This run uses the ASAP7 PDK with modified .lib files. The gates' delay, capacitance and power values were changed, so the results differ from those of the original ASAP7. The other PDK files (.lef, .gds, wire RC) are unchanged.

$ cat src/rtl/alu_seq_ctrl_pkg.sv
// Shared definitions for the multi-cycle ALU sequencer: state indices,
// operation codes, control-word bit positions and a one-hot helper.
`timescale 1ns/1ps
package alu_seq_ctrl_pkg;

  // Bit positions inside the one-hot state register (one bit per state).
  typedef enum logic [3:0] {
    ST_IDLE   = 4'd0,
    ST_LOAD   = 4'd1,
    ST_INIT   = 4'd2,
    ST_ALU    = 4'd3,
    ST_BOOTH  = 4'd4,
    ST_SHR    = 4'd5,
    ST_DSHL   = 4'd6,
    ST_DALU   = 4'd7,
    ST_DQ     = 4'd8,
    ST_DFIX   = 4'd9,
    ST_OUT_LO = 4'd10,
    ST_OUT_HI = 4'd11,
    ST_ERR    = 4'd12,
    ST_DONE   = 4'd13
  } st_idx_e;

  localparam int N_ST = 14;

  // Operation codes as presented on the op input.
  typedef enum logic [1:0] {
    OP_ADD = 2'b00,
    OP_SUB = 2'b01,
    OP_MUL = 2'b10,
    OP_DIV = 2'b11
  } op_e;

  // Control word layout driven to the datapath.
  localparam int C_W         = 12;
  localparam int C_LD_ADDSUB = 0;
  localparam int C_LD_MUL    = 1;
  localparam int C_LD_DIV    = 2;
  localparam int C_INIT      = 3;
  localparam int C_ALU_EN    = 4;
  localparam int C_ALU_SUB   = 5;
  localparam int C_SHL       = 6;
  localparam int C_ASHR      = 7;
  localparam int C_SET_Q     = 8;
  localparam int C_RESTORE   = 9;
  localparam int C_OUT_LO    = 10;
  localparam int C_OUT_HI    = 11;

  // One-hot encoding of a single state index.
  function automatic logic [N_ST-1:0] st_bit(input st_idx_e s);
    logic [N_ST-1:0] v;
    v = '0;
    v[s] = 1'b1;
    return v;
  endfunction

endpackage

$ cat src/rtl/alu_seq_ctrl_iter.sv
// Iteration counter for the mul/div loops. Counts completed iterations
// from 0 up to LAST and holds there; the sequencer clears it on loop exit.
`timescale 1ns/1ps
module iter_counter #(
  parameter int W    = 3,
  parameter int LAST = 7
) (
  input  logic         clk,
  input  logic         rst,
  input  logic         i_inc,
  input  logic         i_clr,
  output logic [W-1:0] o_cnt,
  output logic         o_last
);

  localparam logic [W-1:0] LAST_V = LAST[W-1:0];

  logic [W-1:0] r_cnt;
  logic         w_last;

  assign w_last = (r_cnt == LAST_V);

  // Counter register: clear wins over increment; increment saturates at LAST.
  always_ff @(posedge clk or posedge rst) begin
    if (rst) begin
      r_cnt <= '0;
    end else if (i_clr) begin
      r_cnt <= '0;
    end else if (i_inc && !w_last) begin
      r_cnt <= r_cnt + 1'b1;
    end
  end

  assign o_cnt  = r_cnt;
  assign o_last = w_last;

endmodule

$ cat src/rtl/alu_seq_ctrl.sv
// One-hot sequencer for the multi-cycle ALU: add/sub, radix-2 Booth multiply
// and non-restoring divide. Emits a 12-bit control word per cycle.
// Handshake: ready is high only in IDLE; a start seen while ready is the
// accept, op is latched on that same edge; done pulses for one cycle at the
// end of every accepted operation, and err pulses with it on a divide by zero.
`timescale 1ns/1ps
module alu_seq_ctrl
  import alu_seq_ctrl_pkg::*;
#(
  parameter int WIDTH = 8,
  parameter int CNT_W = $clog2(WIDTH)
) (
  input  logic             clk,
  input  logic             rst,
  input  logic             start,
  input  logic [1:0]       op,
  input  logic             q0,
  input  logic             q_m1,
  input  logic             sign,
  input  logic             dz,
  output logic [C_W-1:0]   c,
  output logic             ready,
  output logic             done,
  output logic             err,
  output logic [N_ST-1:0]  o_dbg_state,
  output logic [CNT_W-1:0] o_dbg_cnt
);

  logic [N_ST-1:0]  r_state;
  logic [N_ST-1:0]  w_next;
  op_e              r_op;
  logic             w_state_ok;
  logic             w_accept;
  logic [C_W-1:0]   w_c;
  logic             w_done;
  logic             w_err;
  logic             w_ready;
  logic             w_cnt_inc;
  logic             w_cnt_clr;
  logic             w_cnt_last;
  logic [CNT_W-1:0] w_cnt;

  assign w_state_ok = $onehot(r_state);
  assign w_accept   = w_state_ok && r_state[ST_IDLE] && start;

  // Iteration counter shared by the Booth and divide loops.
  iter_counter #(
    .W    (CNT_W),
    .LAST (WIDTH - 1)
  ) u_iter (
    .clk    (clk),
    .rst    (rst),
    .i_inc  (w_cnt_inc),
    .i_clr  (w_cnt_clr),
    .o_cnt  (w_cnt),
    .o_last (w_cnt_last)
  );

  // One-hot state register; reset lands in IDLE.
  always_ff @(posedge clk or posedge rst) begin
    if (rst) begin
      r_state <= st_bit(ST_IDLE);
    end else begin
      r_state <= w_next;
    end
  end

  // Operation latch, loaded only on an accepted start.
  always_ff @(posedge clk or posedge rst) begin
    if (rst) begin
      r_op <= OP_ADD;
    end else if (w_accept) begin
      r_op <= op_e'(op);
    end
  end

  // Next-state and control-word decode; a corrupt state vector recovers to IDLE.
  always_comb begin
    w_next    = '0;
    w_c       = '0;
    w_done    = 1'b0;
    w_err     = 1'b0;
    w_ready   = 1'b0;
    w_cnt_inc = 1'b0;
    w_cnt_clr = 1'b0;
    if (!w_state_ok) begin
      w_next = st_bit(ST_IDLE);
    end else begin
      case (1'b1)
        r_state[ST_IDLE]: begin
          w_ready = 1'b1;
          w_next  = start ? st_bit(ST_LOAD) : st_bit(ST_IDLE);
        end
        r_state[ST_LOAD]: begin
          case (r_op)
            OP_MUL:  w_c[C_LD_MUL]    = 1'b1;
            OP_DIV:  w_c[C_LD_DIV]    = 1'b1;
            default: w_c[C_LD_ADDSUB] = 1'b1;
          endcase
          w_next = st_bit(ST_INIT);
        end
        r_state[ST_INIT]: begin
          w_c[C_INIT] = 1'b1;
          case (r_op)
            OP_MUL:  w_next = st_bit(ST_BOOTH);
            OP_DIV:  w_next = dz ? st_bit(ST_ERR) : st_bit(ST_DSHL);
            default: w_next = st_bit(ST_ALU);
          endcase
        end
        r_state[ST_ALU]: begin
          w_c[C_ALU_EN]  = 1'b1;
          w_c[C_ALU_SUB] = r_op[0];
          w_next         = st_bit(ST_OUT_LO);
        end
        r_state[ST_BOOTH]: begin
          // Booth pair 10 subtracts M, 01 adds M, 00/11 skip the ALU.
          w_c[C_ALU_EN]  = q0 ^ q_m1;
          w_c[C_ALU_SUB] = q0 & ~q_m1;
          w_next         = st_bit(ST_SHR);
        end
        r_state[ST_SHR]: begin
          w_c[C_ASHR] = 1'b1;
          if (w_cnt_last) begin
            w_cnt_clr = 1'b1;
            w_next    = st_bit(ST_OUT_LO);
          end else begin
            w_cnt_inc = 1'b1;
            w_next    = st_bit(ST_BOOTH);
          end
        end
        r_state[ST_DSHL]: begin
          w_c[C_SHL] = 1'b1;
          w_next     = st_bit(ST_DALU);
        end
        r_state[ST_DALU]: begin
          // Non-restoring step: subtract M when A was non-negative, else add.
          w_c[C_ALU_EN]  = 1'b1;
          w_c[C_ALU_SUB] = ~sign;
          w_next         = st_bit(ST_DQ);
        end
        r_state[ST_DQ]: begin
          w_c[C_SET_Q] = 1'b1;
          if (w_cnt_last) begin
            w_cnt_clr = 1'b1;
            w_next    = st_bit(ST_DFIX);
          end else begin
            w_cnt_inc = 1'b1;
            w_next    = st_bit(ST_DSHL);
          end
        end
        r_state[ST_DFIX]: begin
          // A negative final remainder is corrected by adding M back.
          w_c[C_RESTORE] = sign;
          w_next         = st_bit(ST_OUT_LO);
        end
        r_state[ST_OUT_LO]: begin
          w_c[C_OUT_LO] = 1'b1;
          w_next        = r_op[1] ? st_bit(ST_OUT_HI) : st_bit(ST_DONE);
        end
        r_state[ST_OUT_HI]: begin
          w_c[C_OUT_HI] = 1'b1;
          w_next        = st_bit(ST_DONE);
        end
        r_state[ST_ERR]: begin
          w_done = 1'b1;
          w_err  = 1'b1;
          w_next = st_bit(ST_IDLE);
        end
        r_state[ST_DONE]: begin
          w_done = 1'b1;
          w_next = st_bit(ST_IDLE);
        end
        default: begin
          w_next = st_bit(ST_IDLE);
        end
      endcase
    end
  end

  assign c           = w_c;
  assign ready       = w_ready;
  assign done        = w_done;
  assign err         = w_err;
  assign o_dbg_state = r_state;
  assign o_dbg_cnt   = w_cnt;

endmodule
$ cat config.mk
export PLATFORM = asap7
export DESIGN_NAME = alu_seq_ctrl
export DESIGN_NICKNAME = d
export VERILOG_FILES = /design/src/rtl/alu_seq_ctrl_pkg.sv /design/src/rtl/alu_seq_ctrl_iter.sv /design/src/rtl/alu_seq_ctrl.sv
export SDC_FILE = /design/constraint.sdc
export NUM_CORES = 1
export LEC_CHECK = 0
export BUFFER_PORTS_ARGS = -buffer_cell BUFx4_ASAP7_75t_R
export CAP_MARGIN = 10
export CORE_MARGIN = 1
export CORE_UTILIZATION = 50
export CORNER = TC
export CTS_BUF_LIST = BUFx8_ASAP7_75t_R
export DETAILED_ROUTE_END_ITERATION = 16
export GPL_TIMING_DRIVEN = 0
export PLACE_DENSITY = 0.8
export SYNTH_ARGS = -nofsm -noshare
export SYNTH_HDL_FRONTEND = slang
export SYNTH_SLANG_ARGS = --single-unit
export TC_NLDM_LIB_FILES = /design/modified/asap7sc7p5t_AO_RVT_TT_nldm_211120.lib /design/modified/asap7sc7p5t_INVBUF_RVT_TT_nldm_220122.lib /design/modified/asap7sc7p5t_OA_RVT_TT_nldm_211120.lib /design/modified/asap7sc7p5t_SIMPLE_RVT_TT_nldm_211120.lib /design/modified/asap7sc7p5t_SEQ_RVT_TT_nldm_220123.lib
export TNS_END_PERCENT = 30
$ cat constraint.sdc
# times in ps, capacitances in fF
create_clock -name clk -period 540 [get_ports clk]
set_input_delay 27 -clock clk [delete_from_list [all_inputs] [get_ports clk]]
set_output_delay 27 -clock clk [all_outputs]
set_load 10 [all_outputs]
$ cat asap7_excerpts/config.mk
# Some lines of asap7/config.mk
# A value set with ?= is a default, which the design's own settings replace.
export DONT_USE_CELLS          = *x1p*_ASAP7* *xp*_ASAP7*
export DONT_USE_CELLS          += SDF* ICG*
export IO_PLACER_H             ?= M4
export IO_PLACER_V             ?= M5
export MIN_ROUTING_LAYER       ?= M2
export MIN_CLK_ROUTING_LAYER   ?= M4
export MAX_ROUTING_LAYER       ?= M7
$ cat asap7_excerpts/tech.lef
# Some lines of asap7/lef/asap7_tech_1x_201209.lef
LAYER M1
  TYPE ROUTING ;
  DIRECTION VERTICAL ;
  PITCH 0.036 ;
  WIDTH 0.018 ;
END M1
LAYER M2
  TYPE ROUTING ;
  DIRECTION HORIZONTAL ;
  WIDTH 0.018 ;
  PITCH 0.045 0.036 ;
END M2
LAYER M3
  TYPE ROUTING ;
  DIRECTION VERTICAL ;
  PITCH 0.036 ;
  WIDTH 0.018 ;
END M3
LAYER M4
  TYPE ROUTING ;
  DIRECTION HORIZONTAL ;
  PITCH 0.048 ;
  WIDTH 0.024 ;
END M4
LAYER M5
  TYPE ROUTING ;
  DIRECTION VERTICAL ;
  PITCH 0.048 ;
  WIDTH 0.024 ;
END M5
LAYER M6
  TYPE ROUTING ;
  DIRECTION HORIZONTAL ;
  PITCH 0.064 ;
  WIDTH 0.032 ;
END M6
LAYER M7
  TYPE ROUTING ;
  DIRECTION VERTICAL ;
  PITCH 0.064 ;
  WIDTH 0.032 ;
  TYPE ROUTING ;
  DIRECTION VERTICAL ;
END M7
# Some lines of asap7/lef/asap7sc7p5t_28_R_1x_220121a.lef
SITE asap7sc7p5t
  CLASS CORE ;
  SIZE 0.054 BY 0.270 ;
END asap7sc7p5t
$ cat asap7_excerpts/setRC.tcl
# Some lines of asap7/setRC.tcl
# Resistance in kohm and capacitance in fF, per um of wire. Final timing uses extracted values instead.
set_layer_rc -layer M2 -resistance 4.62311E-02 -capacitance 1.84542E-01
set_layer_rc -layer M3 -resistance 3.63251E-02 -capacitance 1.53955E-01
set_layer_rc -layer M4 -resistance 2.03083E-02 -capacitance 1.89434E-01
set_layer_rc -layer M5 -resistance 1.93005E-02 -capacitance 1.71593E-01
set_layer_rc -layer M6 -resistance 1.18619E-02 -capacitance 1.76146E-01
set_layer_rc -layer M7 -resistance 1.25311E-02 -capacitance 1.47030E-01
set_wire_rc -signal -resistance 3.23151E-02 -capacitance 1.73323E-01
set_wire_rc -clock -resistance 5.13971E-02 -capacitance 1.44549E-01
$ cat asap7_excerpts/modified/cells.lib
/* Modified .lib (not the original ASAP7 values) */
/* An excerpt, not the whole library; the values are the modified ones that the flow read. It holds,
   for a selection of cell families, the type with the most instances after synthesis of run 1. It
   also covers part of the worst setup path after layout of run 1. Delay tables are given for some
   arcs of that path, cut to the rows and columns near its slews and loads. Of an arc's conditions,
   only those that set its delay on the path are kept. The other tables are samples, cut to their
   first index points. All files have the units and conditions of the first. Other cells, attributes
   and tables are omitted. */
/* /design/modified/asap7sc7p5t_AO_RVT_TT_nldm_211120.lib (modified) */
library (asap7sc7p5t_AO_RVT_TT_nldm_211120) {
  delay_model : table_lookup;
  capacitive_load_unit (1,ff);
  leakage_power_unit : "1pW";
  time_unit : "1ps";
  voltage_unit : "1V";
  input_threshold_pct_fall : 50;
  input_threshold_pct_rise : 50;
  nom_voltage : 0.7;
  output_threshold_pct_fall : 50;
  output_threshold_pct_rise : 50;
  slew_lower_threshold_pct_fall : 10;
  slew_lower_threshold_pct_rise : 10;
  slew_upper_threshold_pct_fall : 90;
  slew_upper_threshold_pct_rise : 90;
  lu_table_template (delay_template_7x7_x1) {
    variable_1 : input_net_transition;
    variable_2 : total_output_net_capacitance;
  }
  cell (AO21x1_ASAP7_75t_R) {
    area : 0.08748;
    leakage_power () {
      value : 282.706;
    }
    pin (Y) {
      direction : output;
      function : "(A1 * A2) + (B)";
    }
    pin (A1) {
      direction : input;
      capacitance : 0.772875;
    }
    pin (A2) {
      direction : input;
      capacitance : 0.792328;
    }
    pin (B) {
      direction : input;
      capacitance : 0.793324;
    }
  }
  cell (AO32x1_ASAP7_75t_R) {
    area : 0.11664;
    pin (Y) {
      direction : output;
      function : "(A1 * A2 * A3) + (B1 * B2)";
      timing () {
        related_pin : "B1";
        timing_sense : positive_unate;
        timing_type : combinational;
        when : "(A1 * A2 * !A3 * B2)";
        cell_rise (delay_template_7x7_x1) {
          index_1 ("10, 20, 40, 80");
          index_2 ("0.72, 1.44");
          values ( \
            "42.4517, 49.3374", \
            "47.8375, 54.6638", \
            "57.5538, 64.5159", \
            "70.8996, 78.1074" \
          );
        }
      }
    }
    pin (A1) {
      direction : input;
      capacitance : 0.698335;
    }
    pin (A2) {
      direction : input;
      capacitance : 0.579452;
    }
    pin (A3) {
      direction : input;
      capacitance : 0.646805;
    }
    pin (B1) {
      direction : input;
      capacitance : 0.615841;
    }
    pin (B2) {
      direction : input;
      capacitance : 0.557575;
    }
  }
}
/* /design/modified/asap7sc7p5t_INVBUF_RVT_TT_nldm_220122.lib (modified) */
library (asap7sc7p5t_INVBUF_RVT_TT_nldm_211120) {
  lu_table_template (delay_template_7x7_x1) {
    variable_1 : input_net_transition;
    variable_2 : total_output_net_capacitance;
  }
  cell (BUFx2_ASAP7_75t_R) {
    area : 0.0729;
    leakage_power () {
      value : 215.553;
    }
    pin (Y) {
      direction : output;
      function : "A";
    }
    pin (A) {
      direction : input;
      capacitance : 0.737305;
    }
  }
  cell (BUFx3_ASAP7_75t_R) {
    area : 0.08748;
    pin (Y) {
      direction : output;
      function : "A";
      timing () {
        related_pin : "A";
        timing_sense : positive_unate;
        timing_type : combinational;
        cell_rise (delay_template_7x7_x1) {
          index_1 ("5, 10, 20, 40");
          index_2 ("2.88, 5.76");
          values ( \
            "21.8239, 27.0161", \
            "23.9888, 29.1778", \
            "28.0078, 33.162", \
            "34.5249, 39.7653" \
          );
        }
      }
    }
    pin (A) {
      direction : input;
      capacitance : 0.868834;
    }
  }
  cell (INVx1_ASAP7_75t_R) {
    area : 0.04374;
    leakage_power () {
      value : 132.501;
    }
    pin (Y) {
      direction : output;
      function : "!A";
      timing () {
        related_pin : "A";
        timing_sense : negative_unate;
        timing_type : combinational;
        cell_rise (delay_template_7x7_x1) {
          index_1 ("5, 10");
          index_2 ("0.72, 1.44, 2.88");
          values ( \
            "8.70301, 12.4, 19.6251", \
            "10.9612, 14.636, 21.8143" \
          );
        }
      }
    }
    pin (A) {
      direction : input;
      capacitance : 0.632327;
    }
  }
}
/* /design/modified/asap7sc7p5t_OA_RVT_TT_nldm_211120.lib (modified) */
library (asap7sc7p5t_OA_RVT_TT_nldm_211120) {
  lu_table_template (delay_template_7x7_x1) {
    variable_1 : input_net_transition;
    variable_2 : total_output_net_capacitance;
  }
  cell (OA211x2_ASAP7_75t_R) {
    area : 0.11664;
    leakage_power () {
      value : 332.737;
    }
    pin (Y) {
      direction : output;
      function : "(A1 * B * C) + (A2 * B * C)";
      timing () {
        related_pin : "A1";
        timing_sense : positive_unate;
        timing_type : combinational;
        cell_rise (delay_template_7x7_x1) {
          index_1 ("5, 10");
          index_2 ("1.44, 2.88");
          values ( \
            "42.7207, 49.5195", \
            "45.0088, 51.8161" \
          );
        }
      }
    }
    pin (A1) {
      direction : input;
      capacitance : 0.483211;
    }
    pin (A2) {
      direction : input;
      capacitance : 0.511739;
    }
    pin (B) {
      direction : input;
      capacitance : 0.389874;
    }
    pin (C) {
      direction : input;
      capacitance : 0.400409;
    }
  }
}
/* /design/modified/asap7sc7p5t_SIMPLE_RVT_TT_nldm_211120.lib (modified) */
library (asap7sc7p5t_SIMPLE_RVT_TT_nldm_211120) {
  lu_table_template (delay_template_7x7_x1) {
    variable_1 : input_net_transition;
    variable_2 : total_output_net_capacitance;
  }
  power_lut_template (power_template_7x7_x1) {
    variable_1 : input_transition_time;
    variable_2 : total_output_net_capacitance;
  }
  cell (AND3x1_ASAP7_75t_R) {
    area : 0.08748;
    leakage_power () {
      value : 215.626;
    }
    pin (Y) {
      direction : output;
      function : "(A * B * C)";
      internal_power () {
        related_pin : "C";
        rise_power (power_template_7x7_x1) {
          index_1 ("5, 10, 20");
          index_2 ("0.72, 1.44");
          values ( \
            "0.0673049, 0.0702408", \
            "0.0650916, 0.067893", \
            "0.0618287, 0.0643704" \
          );
        }
      }
    }
    pin (A) {
      direction : input;
      capacitance : 0.636935;
    }
    pin (B) {
      direction : input;
      capacitance : 0.597256;
    }
    pin (C) {
      direction : input;
      capacitance : 0.596473;
    }
  }
  cell (AND3x2_ASAP7_75t_R) {
    area : 0.10206;
    pin (Y) {
      direction : output;
      function : "(A * B * C)";
      timing () {
        related_pin : "C";
        timing_sense : positive_unate;
        timing_type : combinational;
        cell_rise (delay_template_7x7_x1) {
          index_1 ("10, 20, 40, 80");
          index_2 ("1.44, 2.88");
          values ( \
            "49.5091, 56.6165", \
            "52.4634, 59.5565", \
            "57.8056, 64.9795", \
            "66.2461, 73.5912" \
          );
        }
      }
    }
    pin (A) {
      direction : input;
      capacitance : 0.637695;
    }
    pin (B) {
      direction : input;
      capacitance : 0.594869;
    }
    pin (C) {
      direction : input;
      capacitance : 0.630843;
    }
  }
  cell (MAJx2_ASAP7_75t_R) {
    area : 0.13122;
    leakage_power () {
      value : 483.737;
    }
    pin (Y) {
      direction : output;
      function : "(A * B) + (A * C) + (B * C)";
      timing () {
        related_pin : "A";
        timing_sense : positive_unate;
        timing_type : combinational;
        cell_rise (delay_template_7x7_x1) {
          index_1 ("5, 10, 20");
          index_2 ("1.44, 2.88, 5.76");
          values ( \
            "22.4607, 26.4463, 33.2135", \
            "23.9896, 27.9673, 34.7342", \
            "27.3423, 31.3044, 38.0704" \
          );
        }
      }
    }
    pin (A) {
      direction : input;
      capacitance : 0.669332;
    }
    pin (B) {
      direction : input;
      capacitance : 1.26304;
    }
    pin (C) {
      direction : input;
      capacitance : 1.07409;
    }
  }
  cell (NAND2x1_ASAP7_75t_R) {
    area : 0.08748;
    leakage_power () {
      value : 176.997;
    }
    pin (Y) {
      direction : output;
      function : "(!A) + (!B)";
      timing () {
        related_pin : "A";
        timing_sense : negative_unate;
        timing_type : combinational;
        cell_rise (delay_template_7x7_x1) {
          index_1 ("5, 10, 20");
          index_2 ("0.72, 1.44, 2.88");
          values ( \
            "11.7261, 15.0757, 21.6088", \
            "13.6645, 17.124, 23.6353", \
            "17.7983, 21.1926, 27.7846" \
          );
        }
      }
    }
    pin (A) {
      direction : input;
      capacitance : 1.33675;
    }
    pin (B) {
      direction : input;
      capacitance : 1.33695;
    }
  }
  cell (NOR2x1_ASAP7_75t_R) {
    area : 0.08748;
    leakage_power () {
      value : 183.821;
    }
    pin (Y) {
      direction : output;
      function : "(!A * !B)";
      timing () {
        related_pin : "A";
        timing_sense : negative_unate;
        timing_type : combinational;
        cell_rise (delay_template_7x7_x1) {
          index_1 ("5, 10");
          index_2 ("0.72, 1.44, 2.88");
          values ( \
            "9.59102, 12.4904, 18.2021", \
            "11.1448, 14.0671, 19.8085" \
          );
        }
      }
    }
    pin (A) {
      direction : input;
      capacitance : 0.911238;
    }
    pin (B) {
      direction : input;
      capacitance : 0.925634;
    }
  }
  cell (OR3x1_ASAP7_75t_R) {
    area : 0.08748;
    leakage_power () {
      value : 262.772;
    }
    pin (Y) {
      direction : output;
      function : "(A) + (B) + (C)";
      timing () {
        related_pin : "B";
        timing_sense : positive_unate;
        timing_type : combinational;
        cell_rise (delay_template_7x7_x1) {
          index_1 ("20, 40");
          index_2 ("0.72, 1.44, 2.88");
          values ( \
            "30.87, 35.9993, 45.7182", \
            "37.7613, 42.9419, 52.75" \
          );
        }
      }
    }
    pin (A) {
      direction : input;
      capacitance : 0.573764;
    }
    pin (B) {
      direction : input;
      capacitance : 0.53647;
    }
    pin (C) {
      direction : input;
      capacitance : 0.536748;
    }
  }
  cell (TIEHIx1_ASAP7_75t_R) {
    area : 0.04374;
    leakage_power () {
      value : 1.21003;
    }
    pin (H) {
      direction : output;
      function : "1";
    }
  }
  cell (XNOR2x2_ASAP7_75t_R) {
    area : 0.16038;
    leakage_power () {
      value : 560.593;
    }
    pin (Y) {
      direction : output;
      function : "(A * B) + (!A * !B)";
      timing () {
        related_pin : "B";
        timing_sense : negative_unate;
        timing_type : combinational;
        when : "!A";
        cell_fall (delay_template_7x7_x1) {
          index_1 ("20, 40");
          index_2 ("1.44, 2.88");
          values ( \
            "45.8858, 50.2596", \
            "50.5942, 54.9622" \
          );
        }
      }
      internal_power () {
        related_pin : "B";
        when : "!A";
        rise_power (power_template_7x7_x1) {
          index_1 ("5, 10, 20");
          index_2 ("1.44, 2.88");
          values ( \
            "0.401547, 0.407974", \
            "0.3983, 0.404461", \
            "0.39352, 0.39968" \
          );
        }
      }
    }
    pin (A) {
      direction : input;
      capacitance : 1.20609;
    }
    pin (B) {
      direction : input;
      capacitance : 1.16603;
    }
  }
}
/* /design/modified/asap7sc7p5t_SEQ_RVT_TT_nldm_220123.lib (modified) */
library (asap7sc7p5t_SEQ_RVT_TT_nldm_220123) {
  lu_table_template (delay_template_7x7) {
    variable_1 : input_net_transition;
    variable_2 : total_output_net_capacitance;
  }
  power_lut_template (passive_power_template_7x1) {
    variable_1 : input_transition_time;
  }
  cell (DFFASRHQNx1_ASAP7_75t_R) {
    area : 0.37908;
    leakage_power () {
      value : 750.243;
    }
    pin (QN) {
      direction : output;
      function : "IQN";
      timing () {
        related_pin : "CLK";
        timing_sense : non_unate;
        timing_type : rising_edge;
        cell_rise (delay_template_7x7) {
          index_1 ("20, 40, 80");
          index_2 ("1.44, 2.88");
          values ( \
            "65.8781, 75.0005", \
            "71.8307, 80.9648", \
            "80.2864, 89.4204" \
          );
        }
      }
    }
    pin (CLK) {
      direction : input;
      capacitance : 0.578624;
      internal_power () {
        when : "(!D * !RESETN * !SETN * !QN)";
        rise_power (passive_power_template_7x1) {
          index_1 ("5, 10, 20");
          values ( \
            "0.19759, 0.19544, 0.191829" \
          );
        }
      }
    }
    pin (D) {
      direction : input;
      capacitance : 0.702099;
    }
    pin (RESETN) {
      direction : input;
      capacitance : 0.924737;
    }
    pin (SETN) {
      direction : input;
      capacitance : 1.34931;
    }
    ff (IQN,IQNN) {
      clear : "!SETN";
      clocked_on : "CLK";
      next_state : "!D";
      preset : "!RESETN";
    }
  }
}
(results with the modified .lib)
After elaboration in Yosys (flattened, before gate mapping). Cells that the tools add are included.

Add/subtract/negate cells: 14. Equality and inequality tests: 4. Muxes and demuxes: 146. Bitwise operators: 4. Reduce and logical (&&, ||, !) cells: 6.

Operators with widths (count): 2-to-1 mux 14 bit (14); 2-to-1 mux 1 bit (114); case mux 13 bit (2 select lines) (1); 2-to-1 mux 2 bit (9); adder 1 x 1 -> 2 bit (7); 2-to-1 mux 13 bit (1); 2-to-1 mux 12 bit (1); 2-to-1 mux 3 bit (4); 2-to-1 mux 11 bit (1); 2-to-1 mux 10 bit (1); adder 2 x 2 -> 3 bit (3); adder 3 x 2 -> 4 bit (1); adder 3 x 3 -> 4 bit (1); adder 4 bit (1); == test 2 bit, second input constant (2); == test 4 x 1 -> 1 bit, second input constant (1); adder 3 x 1 -> 3 bit, second input constant (1); == test 3 bit, second input constant (1); logical AND 1 bit (3); NOT 1 bit (2); nonzero test 2 bit (1); OR reduction 2 bit (1); AND 1 bit (1); logical NOT 1 bit (1); bitwise XOR 1 bit (1).

Flip-flop bits (word level): 19. Input bits: 9. Output and inout port bits: 32. Word-level logic and storage cells: 177.

Depth between registers and ports, before layout. Gate-level depths: netlist of run 1.

Depth in word-level cells: 15. Gate-level depth with buffers: 11. Gate-level depth less buffers: 7.

Cells and area by module. Synthesis of run 1 repeated with hierarchy kept, for this count alone.

Cell total of the unflattened synthesis: 151. Area, all modules: 20.164 µm².

Modules (own cells, without submodules): alu_seq_ctrl (times used 1, cells an instance 132, area an instance 17.744 µm², seq. area each 6.065 µm²); iter_counter (times used 1, cells an instance 19, area an instance 2.420 µm², seq. area each 1.137 µm²).

Least setup slack after synthesis of run 1. No wires, ideal clock.

Path kind: flip-flop to output port. From: register r_state[0] (netlist: o_dbg_state[0]). To: output c[9]. Arrival: 557.5 ps. Data required time: 513.0 ps. Path slack: -44.5 ps. Stages on the path, launching flop included: 10. Buffers on the path: 2. Cells stage by stage: DFFASRHQNx1 XNOR2x1 XNOR2x2 XNOR2x2 MAJx2 AND3x1 BUFx2 AND3x1 BUFx2 AND4x1.

Word-level cells in the longest chain between the ends: 6. Elaborated cells between the ends (all ways): 7. Those cells by class: add/sub: 4; eq/ne: 1; mux: 2.

Ends and longest elaborated chain: start: declaration (RTL line alu_seq_ctrl.sv:29) `logic [N_ST-1:0] r_state;`; start signal: assignment (RTL line alu_seq_ctrl.sv:62) `r_state <= st_bit(ST_IDLE);`; start signal: assignment (RTL line alu_seq_ctrl.sv:64) `r_state <= w_next;`; adder 1 x 1 -> 2 bit (not written as such) (RTL line alu_seq_ctrl.sv:43) `assign w_state_ok = $onehot(r_state);`; adder 2 x 2 -> 3 bit (not written as such) (RTL line alu_seq_ctrl.sv:43); adder 3 x 3 -> 4 bit (not written as such) (RTL line alu_seq_ctrl.sv:43); adder 4 bit (not written as such) (RTL line alu_seq_ctrl.sv:43); == test 4 x 1 -> 1 bit (RTL line alu_seq_ctrl.sv:43); 2-to-1 mux 12 bit (*) (RTL line alu_seq_ctrl.sv:86) `if (!w_state_ok) begin`; end: declaration (RTL line alu_seq_ctrl.sv:21) `output logic [C_W-1:0] c,`.

Every way passes the cells marked *; elsewhere a longest branch is shown, timed or not.

Worst setup path in the final report of run 1.
From: register r_state[10] (netlist: o_dbg_state[10]). To: output c[1].

Word-level cells in the longest chain between the ends: 6.

Ends and longest elaborated chain (RTL line): adder 1 x 1 -> 2 bit (not written as such) (alu_seq_ctrl.sv:43); adder 2 x 2 -> 3 bit (not written as such) (alu_seq_ctrl.sv:43); adder 3 x 2 -> 4 bit (not written as such) (alu_seq_ctrl.sv:43); adder 4 bit (not written as such) (alu_seq_ctrl.sv:43); == test 4 x 1 -> 1 bit (alu_seq_ctrl.sv:43); 2-to-1 mux 12 bit (alu_seq_ctrl.sv:86).

No other way between the ends.

Cells and area after synthesis of run 1, for the excerpt's cell types.
Cells by type: INVx1 (count 27, area of all instances 1.181 µm²); AND3x1 (count 23, area of all instances 2.012 µm²); DFFASRHQNx1 (count 19, area of all instances 7.203 µm²); XNOR2x2 (count 12, area of all instances 1.925 µm²); BUFx2 (count 6, area of all instances 0.437 µm²); AO21x1 (count 4, area of all instances 0.350 µm²); NOR2x1 (count 4, area of all instances 0.350 µm²); AO32x1 (count 3, area of all instances 0.350 µm²); OA211x2 (count 3, area of all instances 0.350 µm²); MAJx2 (count 2, area of all instances 0.262 µm²); BUFx3 (count 2, area of all instances 0.175 µm²); NAND2x1 (count 2, area of all instances 0.175 µm²); OR3x1 (count 2, area of all instances 0.175 µm²); TIEHIx1 (count 1, area of all instances 0.044 µm²); other types (13) (count 41, area of all instances 5.322 µm²); total (count 151, area of all instances 20.310 µm²).

Slew, load and delay along the final worst setup path of run 1. Extracted parasitics: loads include the wires, and delays are computed at the effective capacitance, not at the whole load.

Path kind: flip-flop to output port. Launch clock arrival: 57.2 ps.

Arc by arc: DFFASRHQNx1 (arc CLK to QN, transitions rise to rise, input wire delay 0.0 ps, slew at the input 20.0 ps, fanout 2, load 2.53 fF, cell delay 72.6 ps); XNOR2x2 (arc B to Y, transitions rise to fall, input wire delay 0.3 ps, slew at the input 39.3 ps, fanout 2, load 1.74 fF, cell delay 51.3 ps); XNOR2x2 (arc B to Y, transitions fall to rise, input wire delay 0.2 ps, slew at the input 16.0 ps, fanout 5, load 4.61 fF, cell delay 45.9 ps); AND3x1 (arc C to Y, transitions rise to rise, input wire delay 0.5 ps, slew at the input 32.5 ps, fanout 1, load 0.81 fF, cell delay 47.6 ps); AO32x1 (arc B1 to Y, transitions rise to rise, input wire delay 0.1 ps, slew at the input 25.0 ps, fanout 1, load 0.77 fF, cell delay 50.7 ps); OR3x1 (arc B to Y, transitions rise to rise, input wire delay 0.1 ps, slew at the input 25.1 ps, fanout 1, load 0.88 fF, cell delay 33.8 ps); BUFx3 (arc A to Y, transitions rise to rise, input wire delay 0.0 ps, slew at the input 18.9 ps, fanout 2, load 3.18 fF, cell delay 28.0 ps); BUFx6f (arc A to Y, transitions rise to rise, input wire delay 0.4 ps, slew at the input 17.1 ps, fanout 6, load 5.79 fF, cell delay 25.6 ps); AND4x1 (arc A to Y, transitions rise to rise, input wire delay 1.3 ps, slew at the input 16.9 ps, fanout 1, load 1.25 fF, cell delay 54.3 ps); BUFx3 (arc A to Y, transitions rise to rise, input wire delay 0.2 ps, slew at the input 32.3 ps, fanout 4, load 4.17 fF, cell delay 34.2 ps); AND3x2 (arc C to Y, transitions rise to rise, input wire delay 0.3 ps, slew at the input 21.3 ps, fanout 1, load 2.06 fF, cell delay 55.8 ps); BUFx6f (arc A to Y, transitions rise to rise, input wire delay 0.3 ps, slew at the input 30.9 ps, fanout 1, load 10.38 fF, cell delay 34.2 ps).

Arrival: 595.9 ps. Data required time: 513.0 ps. Path slack: -82.9 ps.

(results with the modified .lib)
==> results.sh, run 1 <==
export IMPL_status="finished with violations"
export IMPL_violations="setup timing"
export IMPL_slew_viol_final=0
export IMPL_hold_ws_ps=10.1
export IMPL_reg2reg_from="o_dbg_state[5]$_DFF_PP0_"
export IMPL_finClkSkew_ps=2.13
export IMPL_ys_warn_count=1
export IMPL_cp_end_kind="primary output"
export IMPL_wl_per_cell_microns=1.86
export IMPL_ff2ff_setup_slack_ps=9
export IMPL_tightest_slew_ps=254
export IMPL_rr_worst_depth=10
export IMPL_r2r_end="o_dbg_state[0]$_DFF_PP1_"
export IMPL_clk_pin_slew_ps=20
export IMPL_grt_max_degree=20
export IMPL_grt_pass1_wl_microns=791
export IMPL_max_stage_delay_ps=73
export IMPL_cts_root_buf="BUFx8"
export IMPL_totalWireLength_microns=516
export IMPL_cts_max_level=1
export IMPL_power_density_mw_per_mm2=8000
export IMPL_peakVddDrop_uv=3100
export IMPL_arrival_ps=596
export IMPL_crit_path_end="c[1]"
export IMPL_cts_sinks=19
export IMPL_vias=1749
export IMPL_critical_path_cell_count=11
export IMPL_syn_to_final_growth_pct=46.6
export IMPL_syn_area_sq_um=20.3
export IMPL_cts_tree="done"
export IMPL_cp_slowest_cell="DFFASRHQNx1"
export IMPL_final_setup_worst_slack_ps=-82.9
export IMPL_critical_path_startpoint="o_dbg_state[10]$_DFF_PP0_"
export IMPL_ys_seq_elements=19
export IMPL_postCtsHoldBufs=0
export IMPL_hpwl_microns=374
export IMPL_synth_distinct_cells=27
export IMPL_cp_required_ps=513
export IMPL_cp_top_family="simple AND/OR/NAND/NOR gates"
export IMPL_hold_depth=2
export IMPL_die_area_sq_um=70.1
export IMPL_die_h_microns=8.37
export IMPL_final_setup_viol_count=15
export IMPL_drtAntennaViolNets=0
export IMPL_first_global_vias=1622
export IMPL_grt_setup_unrepaired="true"
export IMPL_worstSetupStartpointType="flop"
export IMPL_path_buf_inv=4
export IMPL_initial_core_util_pct=51.8
export IMPL_ys_seq_area_share_pct=35.5
export IMPL_synthCells=151
export IMPL_layout_drive_gt1_share_pct=50.6
export IMPL_worstSkewPairLatency_ps=57
export IMPL_period_needed_ps=623
export IMPL_diodes=0
export IMPL_io_pins=41
export IMPL_track_usage_pct=9.22
export IMPL_worstSetupPathType="reg -> out"
export IMPL_core_area_sq_um=39.2
export IMPL_period_share_pct=115
export IMPL_nets=241
export IMPL_max_freq_mhz=1610
export IMPL_gp_congestion=0.521
export IMPL_std_cell_rows=23
export IMPL_tns_ps=-916
export IMPL_p_leak_uw=0.0635
export IMPL_max_cap_viol_count=0
export IMPL_first_pass_iters=2
export IMPL_viasPerCell=6.31
export IMPL_die_x_microns=8.37
export IMPL_grt_ovfl_total=0
export IMPL_syn_avg_cell_area_sq_um=0.135
export IMPL_drt_iter0_markers=37
export IMPL_cp_max_fo=6
export IMPL_hp_class="in -> reg"
export IMPL_drc=0
export IMPL_port_buffers=40
export IMPL_cts_buffers_inserted=3
export IMPL_cp_cell_sequence="XNOR2x2 > XNOR2x2 > AND3x1 > AO32x1 > OR3x1 > BUFx3 > BUFx6f > AND4x1 > BUFx3 > AND3x2 > BUFx6f"
export IMPL_slew_headroom_pct=20.5
export IMPL_hold_violations=0
export IMPL_clock_path_buffers=2
[how the worst min path moves through the flow]
stage,slack (ps),end,start
after floorplan,37,o_dbg_state[12]$_DFF_PP0_,dz
after global placement,73,o_dbg_state[12]$_DFF_PP0_,dz
after detailed placement,74,o_dbg_state[12]$_DFF_PP0_,dz
after CTS,10,o_dbg_state[12]$_DFF_PP0_,dz
after global routing,10,o_dbg_state[12]$_DFF_PP0_,dz
final,10,o_dbg_state[12]$_DFF_PP0_,dz
[through the flow]
step                util [%]  total power, uW  setup slack (ps)  cell area [sq um]  std cells
floorplan                  -              143             -12.3               21.2        169
global placement        67.8              165             -64.4               26.6        255
detailed placement      67.8              167             -68.7               26.6        255
CTS                     73.9              227             -80.0               29.0        271
global route            75.9              244             -93.3               29.8        277
finish                  75.9              238             -82.9               29.8        277
[synthesized netlist by cell type (all sizes together)]
cell	number	area, sq um
AO21	4	0.350
XNOR2	15	2.45
OA222	1	0.175
AO31	2	0.467
NOR2	4	0.350
INV	27	1.18
AND5	3	0.525
XOR2	2	0.321
DFFASRHQN	19	7.20
TIEHI	1	0.0437
OA21	3	0.306
AO32	3	0.350
OR3	2	0.175
OA211	3	0.350
OA31	2	0.437
AND4	10	1.02
OA22	1	0.146
AND2	11	0.962
BUF	9	0.758
MAJ	2	0.262
AND3	23	2.01
NAND2	2	0.175
AO33	2	0.292
[logic make-up after synthesis]
logic type | synth area share (%)
AND/OR/NAND/NOR | 25.7
buffers and inverters | 9.55
AO/OA/AOI/OAI | 14.1
flip-flops | 35.5
XOR/XNOR | 13.6
adder cells (fa/ha/maj) | 1.29
other | 0.215
[cell type report]
class / instances / area [sq um]
buffer: 9 / 0.919
clock buffer: 3 / 0.525
clock inverter: 1 / 0.0437
fill: 191 / 9.46
inverter: 27 / 1.18
multi-input combinational: 95 / 11.5
sequential: 19 / 7.20
tap: 46 / 1.34
tie: 19 / 0.831
timing repair buffer: 58 / 6.25
[registers in the layout, indices dropped and copies added (netlist names)]
name          flops
r_op              2
u_iter.o_cnt      3
o_dbg_state      14
[power by group]
group          total [uW]  switching, uW  internal (uW)
clock network        36.3           16.4           19.9
registers            32.6           7.68           24.9
logic                 169           95.0           74.3
[worst register-to-register path, stage delays in order, from the launching register on]
cell and delay [ps]:
DFFASRHQNx1 83, XNOR2x2 52, XNOR2x2 49, XNOR2x1 32, AO32x1 61, OR3x1 54
BUFx3 31, BUFx6f 27, BUFx3 38, OA211x2 71, INVx1 15
[timing repair]
| action | in CTS | in global routing |
|---|---|---|
| setup buffers | 11 | 6 |
| pin swaps | 14 | 8 |
| cloned | 1 | 0 |
| gates resized for setup | 29 | 9 |
| endpoints found under the setup margin | 15 | 18 |
[cells in the final DEF (no fill, tap or decap), types with 3 or more instances in the layout]
cell type and count:
INVx1 28, BUFx4 26, BUFx3 21, AND3x1 19
DFFASRHQNx1 19, TIEHIx1 19, BUFx6f 15, XNOR2x2 12
AND4x1 9, AND2x2 8, NOR2x1 4, AO21x1 4
XNOR2x1 3, OA21x2 3, OA211x2 3, AO32x1 3
AND2x4 3, AND3x2 3, BUFx8 3
[layer usage]
metal | part of all wire [%] | routed length (microns) | track usage (%)
M2 | 31 | 162 | 18.0
M3 | 53 | 275 | 20.6
M4 | 11 | 55 | 3.02
M5 | 4.1 | 21 | 3.05
M6 | 0 | 0 | 0
M7 | 0 | 0 | 0
(Power assumes the default switching activity.)
==> run 2: changes to the inputs <==
Settings changed: BUFFER_PORTS_ARGS -buffer_cell BUFx4_ASAP7_75t_R to unset, CORE_UTILIZATION 50 to 55, DONT_BUFFER_PORTS set to 1, PLACE_DENSITY 0.8 to 0.76, SKIP_LAST_GASP set to 1.
(results with the modified .lib)
==> results.sh, run 2 (same netlist as run 1, synthesis figures left out) <==
export IMPL_cp_required_ps=513
export IMPL_clock_path_buffers=2
export IMPL_status="finished with violations"
export IMPL_worstSkewPairLatency_ps=58
export IMPL_cts_buffers_inserted=3
export IMPL_std_cell_rows=22
export IMPL_first_pass_iters=2
export IMPL_ff2ff_setup_slack_ps=-35
export IMPL_gp_congestion=0.541
export IMPL_diodes=0
export IMPL_io_pins=41
export IMPL_arrival_ps=593
export IMPL_place_inst=213
export IMPL_violations="setup timing"
export IMPL_period_share_pct=115
export IMPL_final_setup_worst_slack_ps=-79.6
export IMPL_drtAntennaViolNets=0
export IMPL_peakVddDrop_uv=2360
export IMPL_nFillCells=207
export IMPL_viasPerCell=6.78
export IMPL_port_buffers=0
export IMPL_rr_worst_depth=9
export IMPL_final_cells=227
export IMPL_cp_end_kind="primary output"
export IMPL_die_x_microns=8.08
export IMPL_reg2reg_from="o_dbg_state[5]$_DFF_PP0_"
export IMPL_seqCellArea_sq_um=7.20
export IMPL_worstSetupStartpointType="flop"
export IMPL_final_cell_mix="27 x INVx1, 19 x AND3x1, 19 x DFFASRHQNx1, 19 x TIEHIx1, 12 x XNOR2x2"
export IMPL_p_leak_uw=0.0444
export IMPL_worstSetupPathType="reg -> out"
export IMPL_period_needed_ps=620
export IMPL_slew_viol_final=0
export IMPL_clk_pin_slew_ps=20
export IMPL_multi_input_area_sq_um=11.5
export IMPL_hold_violations=0
export IMPL_power_density_mw_per_mm2=8420
export IMPL_tightest_slew_ps=249
export IMPL_max_freq_mhz=1610
export IMPL_vias=1539
export IMPL_finClkSkew_ps=3.01
export IMPL_track_usage_pct=8.57
export IMPL_grt_setup_unrepaired="true"
export IMPL_initial_core_util_pct=56.5
export IMPL_grt_ovfl_total=0
export IMPL_layout_commonest_cell="INVx1"
export IMPL_drt_iter0_markers=27
export IMPL_cp_max_fo=8
export IMPL_cts_tree="done"
export IMPL_grt_max_degree=20
export IMPL_core_area_sq_um=35.9
export IMPL_slew_headroom_pct=22.1
export IMPL_layout_drive_gt1_share_pct=38.3
export IMPL_cts_max_level=1
export IMPL_first_global_vias=1472
export IMPL_r2r_end="o_dbg_state[6]$_DFF_PP0_"
export IMPL_drc=0
export IMPL_grt_pass1_wl_microns=705
export IMPL_hp_class="in -> async"
export IMPL_cts_root_buf="BUFx8"
export IMPL_wl_per_cell_microns=1.96
export IMPL_largest_reg_flops=14
export IMPL_syn_to_final_growth_pct=19.5
export IMPL_nets=193
export IMPL_totalWireLength_microns=444
export IMPL_max_cap_viol_count=0
export IMPL_die_area_sq_um=65.2
export IMPL_cts_sinks=19
export IMPL_final_setup_viol_count=17
export IMPL_die_h_microns=8.08
export IMPL_hpwl_microns=336
export IMPL_dp_slack_ps=-43.7
## run 2: cell types whose count changed in the layout (fill, tap and decap cells not counted), sizes merged
cell / change
BUF: -48
## run 2: power breakdown
part | internal (uW) | switching [uW] | total, uW
sequential | 24.9 | 7.89 | 32.8
clock | 19.9 | 16.1 | 35.9
combinational | 49.8 | 85.8 | 136
total | 94.6 | 110 | 204
## run 2: per-stage QoR
| step | total power, uW | TNS, ps | instance area [sq um] | hold WS (ps) | util [%] |
|---|---|---|---|---|---|
| floorplan | 143 | -20.8 | 21.2 | 37.4 | - |
| global placement | 153 | -257 | 22.5 | 37.9 | 62.5 |
| detailed placement | 154 | -301 | 22.5 | 38.9 | 62.5 |
| CTS | 199 | -920 | 24.1 | 10.9 | 67.0 |
| global route | 210 | -1168 | 24.3 | 9.27 | 67.6 |
| finish | 204 | -982 | 24.3 | 9.79 | 67.6 |
## run 2: final cells by class
class | count | area share (%)
Multi-Input combinational cell | 95 | 47.4
Sequential cell | 19 | 29.7
Inverter | 27 | 4.92
Tap cell | 44 | 5.29
Buffer | 9 | 3.60
Timing Repair Buffer | 10 | 3.30
Clock inverter | 1 | 0.180
Tie cell | 19 | 3.42
Clock buffer | 3 | 2.16
## run 2: critical path, stage by stage, from the launching register on
cell         delay [ps]
DFFASRHQNx1          90
XNOR2x2              55
XNOR2x2              49
XNOR2x1              32
AO32x1               59
OR3x1                54
BUFx3                37
AND3x4               53
BUFx6f               28
AND3x1               34
BUFx3                42
## run 2: how the worst max path moves through the flow
stage / start / end / slack, ps / cells past startpoint
3_3_place_gp: o_dbg_state[0]$_DFF_PP1_ / c[9] / -42 / 9
5_1_grt: o_dbg_state[5]$_DFF_PP0_ / c[6] / -93 / 10
6_report: o_dbg_state[5]$_DFF_PP0_ / c[6] / -80 / 10
4_1_cts: o_dbg_state[5]$_DFF_PP0_ / c[9] / -77 / 9
3_5_place_dp: o_dbg_state[0]$_DFF_PP1_ / c[9] / -44 / 9
2_1_floorplan: o_dbg_state[0]$_DFF_PP1_ / c[9] / -12 / 9
## run 2: routing by layer
| metal | routed length [microns] | track usage (%) | share of wire (%) | vias up |
|---|---|---|---|---|
| M7 | 0 | 0 | 0 | - |
| M6 | 0 | 0 | 0 | 0 |
| M5 | 25 | 3.37 | 5.6 | 0 |
| M4 | 45 | 2.89 | 10 | 32 |
| M3 | 236 | 19.4 | 53 | 125 |
| M2 | 136 | 15.8 | 31 | 827 |
| M1 | - | - | - | 555 |
## run 2: what timing repair did
item	4_1_cts	5_1_grt
endpoints found under the setup margin	17	17
setup buffers	4	1
pin swaps	6	3
gates resized for setup	6	3
endpoints found under the hold margin	3	0
hold buffers	4	0
gates cloned	1	0
==> run 3: changes to the inputs <==
Settings changed: SYNTH_HIERARCHICAL set to 1, SYNTH_MINIMUM_KEEP_SIZE set to 0.
(results with the modified .lib)
==> results.sh, run 3 <==
export IMPL_yosys_area_share_simple_pct=28.9
export IMPL_cp_required_ps=573
export IMPL_wl_per_cell_microns=1.94
export IMPL_drc=0
export IMPL_totalWireLength_microns=488
export IMPL_ys_seq_elements=19
export IMPL_synthCells=151
export IMPL_die_h_microns=8.05
export IMPL_die_area_sq_um=64.9
export IMPL_gp_congestion=0.521
export IMPL_port_buffers=0
export IMPL_critical_path_startpoint="o_dbg_state[1]$_DFF_PP0_"
export IMPL_cts_root_buf="BUFx8"
export IMPL_grt_pass1_wl_microns=764
export IMPL_async_flop_share_pct=100
export IMPL_max_cap_viol_count=0
export IMPL_yosys_top_cells_count="27 x INVx1, 19 x DFFASRHQNx1, 18 x AND3x1"
export IMPL_slew_viol_final=0
export IMPL_final_setup_worst_slack_ps=-62.3
export IMPL_final_cells=252
export IMPL_synth_top_area_share_pct=35.7
export IMPL_synth_comb_area_leader="simple AND/OR/NAND/NOR gates"
export IMPL_viasPerCell=6.82
export IMPL_reg2reg_from="o_dbg_state[1]$_DFF_PP0_"
export IMPL_p_leak_uw=0.0495
export IMPL_max_freq_mhz=1660
export IMPL_period_share_pct=112
export IMPL_final_setup_viol_count=20
export IMPL_cts_buffers_inserted=3
export IMPL_cp_end_kind="flop"
export IMPL_cp_max_fo=6
export IMPL_comb_power_share_pct=69.2
export IMPL_fin_area_sq_um=26.2
export IMPL_first_global_vias=1591
export IMPL_nFillCells=186
export IMPL_layout_commonest_cell="BUFx3"
export IMPL_clk_pin_slew_ps=20
export IMPL_clock_path_buffers=2
export IMPL_cts_sinks=19
export IMPL_syn_avg_cell_area_sq_um=0.134
export IMPL_violations="setup timing"
export IMPL_first_pass_iters=4
export IMPL_place_inst=212
export IMPL_vias=1719
export IMPL_period_needed_ps=602
export IMPL_power_density_mw_per_mm2=8240
export IMPL_initial_core_util_pct=56.6
export IMPL_io_pins=41
export IMPL_synth_most_common_cell="INVx1"
export IMPL_place_area_sq_um=22.3
export IMPL_tns_ps=-946
export IMPL_std_cell_rows=22
export IMPL_ys_seq_area_share_pct=35.7
export IMPL_grt_max_degree=17
export IMPL_diodes=0
export IMPL_synth_top_flop_cell="DFFASRHQNx1"
export IMPL_drt_iter0_markers=29
export IMPL_tightest_slew_ps=216
export IMPL_synth_distinct_cells=38
export IMPL_hold_ws_ps=1.11
export IMPL_cts_tree="done"
export IMPL_internal_power_uw=107
export IMPL_clockPowerShare_pct=16.5
export IMPL_synth_compound_area_share_pct=14.7
export IMPL_synth_adder_area_share_pct=0
export IMPL_largest_reg_flops=14
export IMPL_hpwl_microns=351
export IMPL_power_switching_uw=109
export IMPL_peakVddDrop_uv=2200
export IMPL_worstSkewPairLatency_ps=57
export IMPL_rr_worst_depth=11
export IMPL_syn_to_final_growth_pct=30.0
export IMPL_synth_xor_area_share_pct=12.1
export IMPL_ys_warn_count=33
export IMPL_final_cell_mix="28 x BUFx3, 26 x INVx1, 19 x DFFASRHQNx1, 19 x TIEHIx1, 17 x AND3x1"
export IMPL_layout_drive_gt1_share_pct=44.7
export IMPL_yosys_top_cells_area="DFFASRHQNx1 36%, XNOR2x2 8.7%, AND3x1 7.8%"
export IMPL_grt_setup_unrepaired="true"
export IMPL_seq_power_share_pct=14.2
export IMPL_worstSetupStartpointType="flop"
export IMPL_sw_frac_of_total_pct=50.3
export IMPL_grt_ovfl_total=0
export IMPL_finClkSkew_ps=2.40
export IMPL_core_area_sq_um=35.6
export IMPL_nets=218
export IMPL_cts_max_level=1
export IMPL_slew_headroom_pct=32.6
export IMPL_synth_area_leader_cell="DFFASRHQNx1"
export IMPL_arrival_ps=635
export IMPL_status="finished with violations"
export IMPL_die_x_microns=8.05
export IMPL_worstSetupPathType="reg -> reg"
export IMPL_drtAntennaViolNets=0
export IMPL_hold_violations=0
export IMPL_hp_class="in -> async"
export IMPL_track_usage_pct=9.28
export IMPL_syn_area_sq_um=20.2
run 3: stage by stage:
step	setup slack, ps	util, %	power [uW]
after CTS	-69.9	71.3	200
after detailed placement	-125	62.7	136
after global routing	-73.2	73.6	222
after global placement	-120	62.7	135
final	-62.3	73.6	216
after floorplan	-88.3	-	125
run 3: layout make-up:
type | count | area [sq um] | share of cell area (%)
Tie cell | 19 | 0.831 | 3.17
Inverter | 29 | 1.37 | 5.23
Sequential cell | 19 | 7.20 | 27.5
Clock inverter | 1 | 0.0437 | 0.167
Buffer | 3 | 0.379 | 1.45
Multi-Input combinational cell | 99 | 11.6 | 44.4
Clock buffer | 3 | 0.525 | 2.00
Tap cell | 44 | 1.28 | 4.89
Timing Repair Buffer | 35 | 2.95 | 11.2
run 3: cell families after synthesis:
| family | Yosys count |
|---|---|
| compound gates | 25 |
| xor+xnor | 15 |
| buf+inv | 32 |
| flops | 19 |
| other cells | 2 |
| simple gates | 58 |
run 3: worst max-delay path, cell delays in order, from the launching register on:
cell and delay (ps):
DFFASRHQNx1 76, BUFx3 36, OA22x2 41, OA211x2 59, OA211x2 65, OAI21x1 24, NOR3x1 28, AND3x4 67
BUFx6f 32, AND3x4 48, OA211x2 66, AOI211x1 32
run 3: final timing paths:
check	endpoint	slack, ps
hold / removal	o_dbg_state[6]$_DFF_PP0_	1
setup reg to reg	u_iter/o_cnt[0]$_DFFE_PP0P_	-62
min in group clk	o_dbg_state[0]$_DFF_PP1_	6
hold reg to reg	o_dbg_state[3]$_DFF_PP0_	115
setup / recovery	u_iter/o_cnt[0]$_DFFE_PP0P_	-62
max in group asynchronous	o_dbg_state[0]$_DFF_PP1_	449
run 3: power groups by stage:
stage | clock network, uW | logic (uW) | registers, uW
3_5_place_dp | 0 | 104 | 32.4
2_1_floorplan | 0 | 93.5 | 31.1
5_1_grt | 37.2 | 153 | 31.1
3_3_place_gp | 0 | 102 | 32.2
6_report | 35.7 | 150 | 30.8
4_1_cts | 36.0 | 133 | 30.7
run 3: timing repair:
item,in CTS,in global routing
cloned,2,0
gates resized for setup,5,2
hold buffers,6,1
endpoints found under the setup margin,25,20
setup buffers,19,8
pin swaps,13,10
hold endpoints to repair,5,1
run 3: metal layers:
metal / global-route usage (%) / routed length [microns] / vias to the layer above
M1: - / - / 619
M3: 19.9 / 250 / 153
M2: 18.5 / 151 / 914
M4: 3.08 / 59 / 33
M5: 3.70 / 26 / 0
M6: 0 / 0 / 0
M7: 0 / 0 / -
